## config.mk

```make
export PLATFORM = asap7
export DESIGN_NAME = gp_lpddr5_cmd_scheduler
export DESIGN_NICKNAME = d
export VERILOG_FILES = /design/src/rtl/gp_lpddr5_cmd_scheduler.sv
export SDC_FILE = /design/constraint.sdc
export NUM_CORES = 1
export LEC_CHECK = 0
export ABC_AREA = 1
export BUFFER_PORTS_ARGS = -buffer_cell BUFx2_ASAP7_75t_R
export CAP_MARGIN = 0
export CORE_MARGIN = 1
export CORE_UTILIZATION = 30
export CORNER = TC
export CTS_CLUSTER_DIAMETER = 20
export DETAILED_ROUTE_END_ITERATION = 6
export PLACE_DENSITY = 0.59
export SETUP_SLACK_MARGIN = 2.0
export SLEW_MARGIN = 5
export SYNTH_ARGS = -nofsm -noshare
export SYNTH_HDL_FRONTEND = slang
export SYNTH_SLANG_ARGS = --single-unit
```

## constraint.sdc

```tcl
# times in ps, capacitances in fF
create_clock -name ck_t -period 290 [get_ports ck_t]
set_input_delay 43.5 -clock ck_t [delete_from_list [all_inputs] [get_ports ck_t]]
set_output_delay 43.5 -clock ck_t [all_outputs]
set_load 2 [all_outputs]
```

## src/rtl/gp_lpddr5_cmd_scheduler.sv

```systemverilog
// gp_lpddr5_cmd_scheduler: single-rank, single-bank LPDDR5 open-page command sequencer.
// Define GP_LPDDR5_SCHED_CAS_SYNC_EN to emit CAS_WR/CAS_RD ahead of each WR16/RD16.
module gp_lpddr5_cmd_scheduler #(
  parameter int T_RCD  = 4,
  parameter int T_RP   = 3,
  parameter int T_RFC  = 8,
  parameter int T_REFI = 64
) (
  input  logic       ck_t,
  input  logic       ddr_reset_n,
  input  logic       req_valid,
  output logic       req_ready,
  input  logic       req_op,
  input  logic [7:0] req_row,
  input  logic [3:0] req_col,
  output logic       cs,
  output logic [6:0] ca,
  output logic       rw_issue,
  output logic       rw_op,
  output logic       row_open,
  output logic       ref_busy,
  output logic       ref_overrun
);

  localparam int WW  = $clog2(T_RCD + T_RP + T_RFC + 2);
  localparam int RIW = $clog2(T_REFI);

  localparam logic [WW-1:0]  W_ONE    = {{(WW-1){1'b0}}, 1'b1};
  localparam logic [WW-1:0]  RCD_LD   = WW'(T_RCD - 2);
  localparam logic [WW-1:0]  RP_LD    = WW'(T_RP - 2);
  localparam logic [WW-1:0]  RFC_LD   = WW'(T_RFC - 2);
  localparam logic [RIW-1:0] RI_ONE   = {{(RIW-1){1'b0}}, 1'b1};
  localparam logic [RIW-1:0] REFI_MAX = RIW'(T_REFI - 1);

  localparam logic [6:0] CA_PRE   = 7'b0001111;
  localparam logic [6:0] CA_REF   = 7'b0001110;
  localparam logic [6:0] CA_CASWR = 7'b0011100;
  localparam logic [6:0] CA_CASRD = 7'b0011010;

  typedef enum logic [3:0] {
    S_IDLE,
    S_PRE,
    S_TRP,
    S_ACT1,
    S_ACT2,
    S_TRCD,
    S_CAS,
    S_RW,
    S_REF,
    S_TRFC
  } state_t;

`ifdef GP_LPDDR5_SCHED_CAS_SYNC_EN
  localparam state_t S_GO = S_CAS;
`else
  localparam state_t S_GO = S_RW;
`endif

  state_t         state;
  state_t         state_nxt;
  logic [WW-1:0]  wcnt;
  logic [WW-1:0]  wcnt_nxt;
  logic [RIW-1:0] refi_cnt;
  logic           ref_pending;
  logic [7:0]     row_q;
  logic [3:0]     col_q;

  logic           hs;
  logic           hit;
  logic           wrap;
  logic           ref_issue;
  logic           pend_nxt;
  logic           busy_nxt;
  logic           open_nxt;
  logic [7:0]     row_c;
  logic [3:0]     col_c;
  logic           op_c;
  logic           cmd_cs;
  logic [6:0]     cmd_ca;

  assign hs    = req_valid & req_ready;
  assign hit   = row_open && (row_q == req_row);
  assign wrap  = (refi_cnt == REFI_MAX);
  assign row_c = hs ? req_row : row_q;
  assign col_c = hs ? req_col : col_q;
  assign op_c  = hs ? req_op : rw_op;

  always_comb begin
    state_nxt = state;
    wcnt_nxt  = wcnt;
    unique case (state)
      S_IDLE: begin
        if (ref_pending)
          state_nxt = row_open ? S_PRE : S_REF;
        else if (hs)
          state_nxt = hit ? S_GO : (row_open ? S_PRE : S_ACT1);
      end
      S_PRE: begin
        if (T_RP == 1) begin
          state_nxt = ref_busy ? S_REF : S_ACT1;
        end else begin
          state_nxt = S_TRP;
          wcnt_nxt  = RP_LD;
        end
      end
      S_TRP: begin
        if (wcnt == '0)
          state_nxt = ref_busy ? S_REF : S_ACT1;
        else
          wcnt_nxt = wcnt - W_ONE;
      end
      S_ACT1: state_nxt = S_ACT2;
      S_ACT2: begin
        if (T_RCD == 1) begin
          state_nxt = S_GO;
        end else begin
          state_nxt = S_TRCD;
          wcnt_nxt  = RCD_LD;
        end
      end
      S_TRCD: begin
        if (wcnt == '0)
          state_nxt = S_GO;
        else
          wcnt_nxt = wcnt - W_ONE;
      end
      S_CAS: state_nxt = S_RW;
      S_RW:  state_nxt = S_IDLE;
      S_REF: begin
        if (T_RFC == 1) begin
          state_nxt = S_IDLE;
        end else begin
          state_nxt = S_TRFC;
          wcnt_nxt  = RFC_LD;
        end
      end
      S_TRFC: begin
        if (wcnt == '0)
          state_nxt = S_IDLE;
        else
          wcnt_nxt = wcnt - W_ONE;
      end
      default: state_nxt = S_IDLE;
    endcase
  end

  // A wrap coinciding with REF issue re-arms the request instead of dropping it.
  assign ref_issue = (state_nxt == S_REF);
  assign pend_nxt  = wrap | (ref_pending & ~ref_issue);

  always_comb begin
    busy_nxt = 1'b0;
    unique case (state_nxt)
      S_IDLE:        busy_nxt = pend_nxt;
      S_PRE, S_TRP:  busy_nxt = ref_busy | (ref_pending & (state == S_IDLE));
      S_REF, S_TRFC: busy_nxt = 1'b1;
      default:       busy_nxt = 1'b0;
    endcase
  end

  always_comb begin
    open_nxt = row_open;
    if (state_nxt == S_PRE)
      open_nxt = 1'b0;
    else if (state_nxt == S_ACT2)
      open_nxt = 1'b1;
  end

  always_comb begin
    cmd_cs = 1'b1;
    cmd_ca = '0;
    unique case (state_nxt)
      S_PRE:   cmd_ca = CA_PRE;
      S_ACT1:  cmd_ca = {3'b111, row_c[7:4]};
      S_ACT2:  cmd_ca = {3'b110, row_c[3:0]};
      S_CAS:   cmd_ca = op_c ? CA_CASWR : CA_CASRD;
      S_RW:    cmd_ca = op_c ? {3'b011, col_c} : {3'b100, col_c};
      S_REF:   cmd_ca = CA_REF;
      default: cmd_cs = 1'b0;
    endcase
  end

  always_ff @(posedge ck_t or negedge ddr_reset_n) begin
    if (!ddr_reset_n) begin
      state       <= S_IDLE;
      wcnt        <= '0;
      refi_cnt    <= '0;
      ref_pending <= 1'b0;
      row_q       <= '0;
      col_q       <= '0;
      req_ready   <= 1'b0;
      cs          <= 1'b0;
      ca          <= '0;
      rw_issue    <= 1'b0;
      rw_op       <= 1'b0;
      row_open    <= 1'b0;
      ref_busy    <= 1'b0;
      ref_overrun <= 1'b0;
    end else begin
      state       <= state_nxt;
      wcnt        <= wcnt_nxt;
      refi_cnt    <= wrap ? '0 : refi_cnt + RI_ONE;
      ref_pending <= pend_nxt;
      ref_overrun <= ref_overrun | (wrap & ref_pending & ~ref_issue);
      req_ready   <= (state_nxt == S_IDLE) && !pend_nxt;
      cs          <= cmd_cs;
      ca          <= cmd_ca;
      rw_issue    <= (state_nxt == S_RW);
      row_open    <= open_nxt;
      ref_busy    <= busy_nxt;
      if (hs) begin
        row_q <= req_row;
        col_q <= req_col;
        rw_op <= req_op;
      end
    end
  end

endmodule

```

==> summary.txt, run 1 <==
Run status
  – Status: complete, but fails checks
  – Failing checks: negative setup slack

Detailed routing
  – Detailed Routing Iterations Pass 1: 3
  – Routed length per instance: roughly 1.4 um
  – Routed Antenna Nets: 0
  – Total routed wirelength: 693 um
  – Iter 0 DRT Violations: 19
  – Post-DR vias/cell: around 5.3
  – DRC: 0
  – Via count: 2683

Synth
  – Synth Area per Inst: approximately 0.14 um2
  – Area contributors post-synth: DFFASRHQNx1 41%, NOR2x1 9.7%, NAND2x1 7.9%, XOR2x2 4.9%, OAI21x1 4.8%
  – Library cells used by synthesis: 26
  – Sequential area share after synthesis: 40.9%
  – Prevailing post-synth register cell: DFFASRHQNx1
  – Post-synth top area share: 40.9%
  – Yosys warning count: 1
  – Area leader, netlist: DFFASRHQNx1
  – Ys async rst share: 100%
  – Synth Instances: approximately 280
  – Most frequent cells after synthesis: 43 x NOR2x1, 42 x DFFASRHQNx1, 39 x INVx1
  – Most common cell in the netlist: NOR2x1
  – Seq cells post-synth: 42
  – Syn Std Cell Area: 39.0 um2

STA
  – Final Max Slew Viols: 0
  – RSZ-0062 raised after global routing: true
  – Final Critical Period: 321 ps
  – Hold Worst Slack: 8.09 ps
  – Part of the cycle the worst path needs: 111%
  – Worst Slack Setup Final: -31.5 ps
  – Final count of negative-setup-slack endpoints: 13
  – Slew margin rel.: 40.1%
  – Fmax achieved: 3110 MHz
  – Tightest Pin Transition: 192 ps
  – Worst Skew: slightly below 4 ps
  – Hold Violations, Final: 0

Finish
  – Util after Layout: 41.6%
  – Fraction of layout cells with a size suffix above 1: between 30% and 40%
  – Area delta synth->final: 34.0%
  – Antenna Cells: 0
  – Final nets: around 440

Place
  – Placer Congestion: around 0.54
  – DP HPWL: between 500 and 600 um
  – PortBufs: 29

Setup path
  – CP Class: flip-flop to flip-flop
  – Crit path to: ca[3]
  – Critical path arrival: roughly 360 ps
  – Worst setup EP type: flip-flop
  – Critical path depth: 12
  – Crit path max-delay cell type: DFFASRHQNx1
  – CP dominant cell by count: NOR2x1
  – Worst R2R Setup Slack: -31 ps
  – Reg2reg path depth: 12
  – Setup crit start: state[2]
  – Delay-heaviest family, CP: simple AND/OR/NAND/NOR gates
  – Worst R2R Start: state[2]
  – Critical Path RT: approximately 330 ps
  – FF-to-FF End: ca[3]
  – Worst-path cell chain: NAND2x2 -> INVx2 -> NAND2x2 -> AOI21x1 -> NOR2x1 -> OAI21x1 -> BUFx3 -> NOR2x1 -> INVx1 -> OAI21x1 -> NOR2x1 -> NAND2x1
  – CP max FO: 4
  – Crit path buffers/inverters: 3
  – Slowest stage delay, CP: roughly 83 ps
  – Critical Path Source Type: flip-flop

Pwr
  – Maximum vdd drop: slightly below 6 mV
  – Lkg Pwr: a little under 40 nW
  – Power Total: 0.00119 W
  – PwrDens: between 20000 and 25000 nW/um2

GRT
  – Total gr overflow: 0
  – First-pass GRT wire length: approximately 1.2 mm
  – Vias in the first global route: roughly 2700
  – Tot GR Track Use: 5.07%
  – Largest net degree at the start of global routing: 43

Clocking
  – Root Buffer: BUFx4
  – Clock Tree Buf Depth: 2
  – CTS tree: built
  – Clock Latency Late Sink: 58 ps
  – Clk sinks: 42
  – Clock-pin slew on the worst setup and hold paths: approximately 26 ps
  – TritonCTS buffer count: 5
  – H-tree Lvls: 2

Floorplanning
  – Initial Util: 31.0%
  – Core outline area: between 100 and 150 um2
  – Die Y: roughly 13 um
  – Ports: 30
  – Die X: about 13 um
  – Die ar.: approximately 180 um2
  – Cell Rows: approximately 40

Run
  – Max-Cap Viols: 0

Min path
  – Hold Crit Class: primary input to flip-flop
## layout make-up
type                            instances  area [um2]
Fill cell                             684        73.3
Multi-Input combinational cell        189        20.7
Sequential cell                        42        15.9
Timing Repair Buffer                   98        8.27
Tap cell                               82        2.39
Inverter                               49        2.33
Tie cell                               42        1.84
Clock buffer                            6       0.583
Clock inverter                          2       0.160
## tightest hold or removal path, stage by stage
cell and delay, ps:
BUFx2 15, NAND2x1 14, NAND2x1 10
## layer usage
layer  GRT usage, %  routed length [um]
M2             11.9                 298
M3             10.2                 341
M4            0.959                  30
M5             1.75                  23
M6                0                   0
M7                0                   0
## logic make-up after synthesis
kind of cell | after synthesis | share of synthesized area [%]
compound gates | 57 | 15.9
simple gates | 112 | 28.6
buf+inv | 51 | 6.29
xor+xnor | 20 | 8.23
other cells | 1 | 0.112
flops | 42 | 40.9
## worst min-delay path by stage
stage / from / endpoint / slack, ps / depth (start not counted)
3_5_place_dp: refi_cnt[0] / refi_cnt[0] / 53 / 0
2_1_floorplan: ddr_reset_n / ca[0] / 22 / 0
6_report: req_col[3] / col_q[3] / 8 / 3
3_3_place_gp: refi_cnt[0] / refi_cnt[0] / 52 / 0
4_1_cts: req_col[3] / col_q[3] / 7 / 3
5_1_grt: req_col[3] / col_q[3] / 6 / 3
## flip-flops by register name, summed over array words and instances, names as in the netlist, 4 cells and up
register and flops:
col_q 4, row_q 8, wcnt 5, ca 7, refi_cnt 6, state 4
## where the power goes
| part | total (W) | leakage, nW | internal [W] | switching (W) |
|---|---|---|---|---|
| clock network | 0.0000975 | 0.844 | 0.0000378 | 0.0000597 |
| registers | 0.000269 | 7.02 | 0.000233 | 0.0000363 |
| logic | 0.000824 | 31.3 | 0.000392 | 0.000432 |
| total | 0.00119 | 39.2 | 0.000663 | 0.000528 |
## layout by cell type, fill, tap and decap left out, drive strengths merged
| cell | instances |
|---|---|
| AOI21 | 11 |
| NOR2 | 48 |
| AOI211 | 3 |
| AND3 | 7 |
| XOR2 | 12 |
| OA21 | 5 |
| AND2 | 7 |
| XNOR2 | 8 |
| TIEHI | 42 |
| NAND3 | 5 |
| AOI22 | 1 |
| INV | 51 |
| AO21 | 20 |
| BUF | 104 |
| DFFASRHQN | 42 |
| OA211 | 1 |
| NAND2 | 42 |
| NOR3 | 1 |
| OR2 | 2 |
| OAI21 | 16 |
## what timing repair did
action                                  4_1_cts  5_1_grt
resized for setup                             2        1
cloned                                        0        0
pin swaps                                    11       18
setup buffers                                 7        4
endpoints found under the setup margin       14       15
hold buffers                                  0        0
## metrics by stage
step | std cells | setup slack, ps | TNS [ps] | area (um2)
floorplan | 324 | -25.2 | -192 | 40.9
global placement | 493 | -35.9 | -342 | 50.5
detailed placement | 493 | -39.5 | -372 | 50.5
CTS | 507 | -30.1 | -272 | 51.9
global route | 510 | -44.3 | -444 | 52.2
finish | 510 | -31.5 | -280 | 52.2
No activity file was read; power rests on OpenSTA's default activity.
==> run 2, diff against run 1 <==
- CELL_PAD_IN_SITES_DETAIL_PLACEMENT: default -> 1
- CELL_PAD_IN_SITES_GLOBAL_PLACEMENT: default -> 1
- CTS_BUF_LIST: default -> BUFx4_ASAP7_75t_R BUFx8_ASAP7_75t_R
- PLACE_DENSITY: 0.59 -> 0.67
==> summary.txt, run 2 (synthesis results as in run 1) <==
Min path
  – Hold Crit Class: primary input to flip-flop

Finish
  – Area delta synth->final: 33.8%
  – Commonest non-fill, non-tap cell in the layout: BUFx3
  – Largest Register: row_q
  – Most frequent cells in the layout: 62 x BUFx3, 42 x DFFASRHQNx1, 42 x TIEHIx1
  – Largest register FFs: 8 (unchanged)
  – Biggest regs: row_q (8), ca (7), refi_cnt (6)
  – Final nets: 439 (-0.90%)
  – Register Area: 15.9 um2 (unchanged)
  – Antenna Cells: 0 (unchanged)
  – Post-Layout Inst Area: 52.1 um2 (-0.17%)
  – Fraction of layout cells with a size suffix above 1: 39.9% (+0.14 points)
  – Post-route insts no fill: 506 (-0.78%)
  – Area of the multi-input gates: 20.9 um2 (+0.84%)
  – Util after Layout: 41.5% (-0.070 points)
  – Fillers: 821 (+20%)

Place
  – Placed cells: 486 (-1.4%)
  – DP HPWL: 615 um (+11%)
  – Setup WS pre-CTS: -43.2 ps (-3.67 ps)
  – Post-DP Area: 50.0 um2 (-1.1%)
  – PortBufs: 29 (unchanged)
  – Placer Congestion: 0.559 (+4.4%)

Setup path
  – Critical path arrival: 363 ps (about the same)
  – CP Class: flip-flop to flip-flop
  – CP dominant cell by count: NOR2x1
  – Worst setup EP type: flip-flop
  – Crit path max-delay cell type: DFFASRHQNx1
  – Delay-heaviest family, CP: simple AND/OR/NAND/NOR gates
  – CP max FO: 4 (unchanged)
  – Worst-path cell chain: NAND2x2 -> BUFx3 -> NOR2x2 -> NOR2x1 -> OAI21x1 -> NOR2x1 -> OAI21x1 -> BUFx3 -> OR2x2 -> NOR2x1 -> AND3x1
  – Crit path buffers/inverters: 2 (-1)
  – Critical Path Source Type: flip-flop
  – Critical Path RT: 331 ps (about the same)
  – Slowest stage delay, CP: 83 ps (about the same)

Detailed routing
  – Via count: 2701 (+0.67%)
  – Post-route M2 wirelength: 310 um (+4.0%)
  – Highest routed layer: M5
  – Routed Antenna Nets: 0 (unchanged)
  – Post-DR vias/cell: 5.34 (+1.5%)
  – Detailed Routing Iterations Pass 1: 3 (unchanged)
  – DRC: 0 (unchanged)
  – Routed wl M3: 378 um (+11%)
  – Iter 0 DRT Violations: 41 (+22)
  – M4 routed WL: 36 um (+20%)
  – Routed length per instance: 1.47 um (+8.5%)
  – Total routed wirelength: 746 um (+7.6%)

Clocking
  – H-tree Lvls: 2 (unchanged)
  – Root Buffer: BUFx4
  – Clock Latency Late Sink: 58 ps (about the same)
  – TritonCTS buffer count: 5 (unchanged)
  – Clock Tree Buf Depth: 2 (unchanged)
  – Clk sinks: 42 (unchanged)
  – Clock-pin slew on the worst setup and hold paths: 27 ps (about the same)
  – CTS tree: built

STA
  – Final Max Slew Viols: 0 (unchanged)
  – Worst Slack Setup Final: -31.9 ps (-0.421 ps)
  – RSZ-0062 raised after global routing: true
  – Final count of negative-setup-slack endpoints: 14 (+1)
  – Final Critical Period: 322 ps (+0.421 ps)
  – Slew margin rel.: 41.6% (+1.5 points)
  – Tightest Pin Transition: 187 ps (-4.86 ps)
  – Worst Skew: 4.05 ps (+0.153 ps)
  – Part of the cycle the worst path needs: 111% (+0.15 points)
  – Hold Violations, Final: 0 (unchanged)
  – Fmax achieved: 3110 MHz (-0.13%)

Floorplanning
  – Ports: 30 (unchanged)
  – Cell Rows: 41 (unchanged)
  – Die ar.: 179 um2 (unchanged)
  – Initial Util: 31.0% (unchanged)
  – Die Y: 13.4 um (unchanged)
  – Die X: 13.4 um (unchanged)
  – Core outline area: 126 um2 (unchanged)

Pwr
  – Internal power: 0.000668 W (+0.88%)
  – Combinational share of power: 69.3% (about the same)
  – Clock share of power: 8.3% (about the same)
  – Sw Share: 44.7% (+0.40 points)
  – Maximum vdd drop: 5.43 mV (-7.7%)
  – Flop pwr share: 22.3% (-0.3 points)
  – PwrDens: 23200 nW/um2 (+1.8%)
  – Lkg Pwr: 38.9 nW (-0.74%)
  – Net Switching: 0.000541 W (+2.5%)

GRT
  – Vias in the first global route: 2781 (+4.7%)
  – Total gr overflow: 0 (unchanged)
  – Tot GR Track Use: 5.45% (+0.38 points)
  – Largest net degree at the start of global routing: 43 (unchanged)
  – First-pass GRT wire length: 1.25 mm (+5.0%)

Run
  – Max-Cap Viols: 0 (unchanged)

Run status
  – Status: complete, but fails checks
  – Failing checks: negative setup slack
run 2: changes by cell type in the layout (fill, tap and decap cells not counted):
cell / previous run / this run
NAND2x1: 34 / 33
BUFx3: 67 / 62
BUFx2: 30 / 29
BUFx6f: 2 / 3
NAND2x2: 8 / 9
NOR2x1: 41 / 39
NOR2x2: 7 / 9
BUFx4: 5 / 6
run 2: final timing paths:
check / start / to / slack, ps / depth (start not counted)
worst max register to register: state[2] / req_ready / -32 / 11
worst max-delay path: state[2] / req_ready / -32 / 11
max in group asynchronous: ddr_reset_n / wcnt[2] / 234 / 1
min in group asynchronous: ddr_reset_n / row_q[3] / 16 / 1
worst min register to register: refi_cnt[0] / refi_cnt[0] / 54 / 0
worst min-delay path: req_col[3] / col_q[3] / 8 / 3
run 2: per-stage QoR:
step                      setup TNS, ps  hold WS, ps  total power [W]
after global routing               -487         6.31          0.00126
after detailed placement           -395         52.9          0.00108
after floorplan                    -192         22.3         0.000837
after CTS                          -350         7.42          0.00121
after global placement             -330         52.3          0.00107
final                              -316         8.45          0.00121
run 2: power by group through the flow:
| stage | sequential [W] | clock, W | combinational [W] |
|---|---|---|---|
| global placement | 0.000276 | 0 | 0.000794 |
| floorplan | 0.000282 | 0 | 0.000554 |
| finish | 0.000270 | 0.000101 | 0.000838 |
| global route | 0.000274 | 0.000109 | 0.000880 |
| detailed placement | 0.000277 | 0 | 0.000802 |
| CTS | 0.000272 | 0.000103 | 0.000832 |
run 2: final cells by class:
cell class,instances,share of cell area [%]
Inverter,49,4.48
Tie cell,42,3.52
Clock inverter,2,0.308
Timing Repair Buffer,94,15.3
Clock buffer,6,1.17
Sequential cell,42,30.5
Multi-Input combinational cell,189,40.1
Tap cell,82,4.59
run 2: worst reg2reg max path: cells and delay by family, from the launching register on:
| kind | cells | stage delay (ps) |
|---|---|---|
| and+or+nand+nor | 7 | 134 |
| DFF | 1 | 83 |
| AOI/OAI and AO/OA | 2 | 37 |
| buffers and inverters | 2 | 52 |
run 2: repair_timing:
item	CTS	global route
endpoints found under the setup margin	14	15
setup buffers	8	4
pin swaps	22	10
hold buffers	0	0
resized for setup	4	1
run 2: routing by layer:
layer | up-vias | GRT usage, %
M1 | 1108 | -
M2 | 1491 | 12.2
M3 | 82 | 11.5
M4 | 20 | 1.25
M5 | 0 | 1.51
M6 | 0 | 0
M7 | - | 0
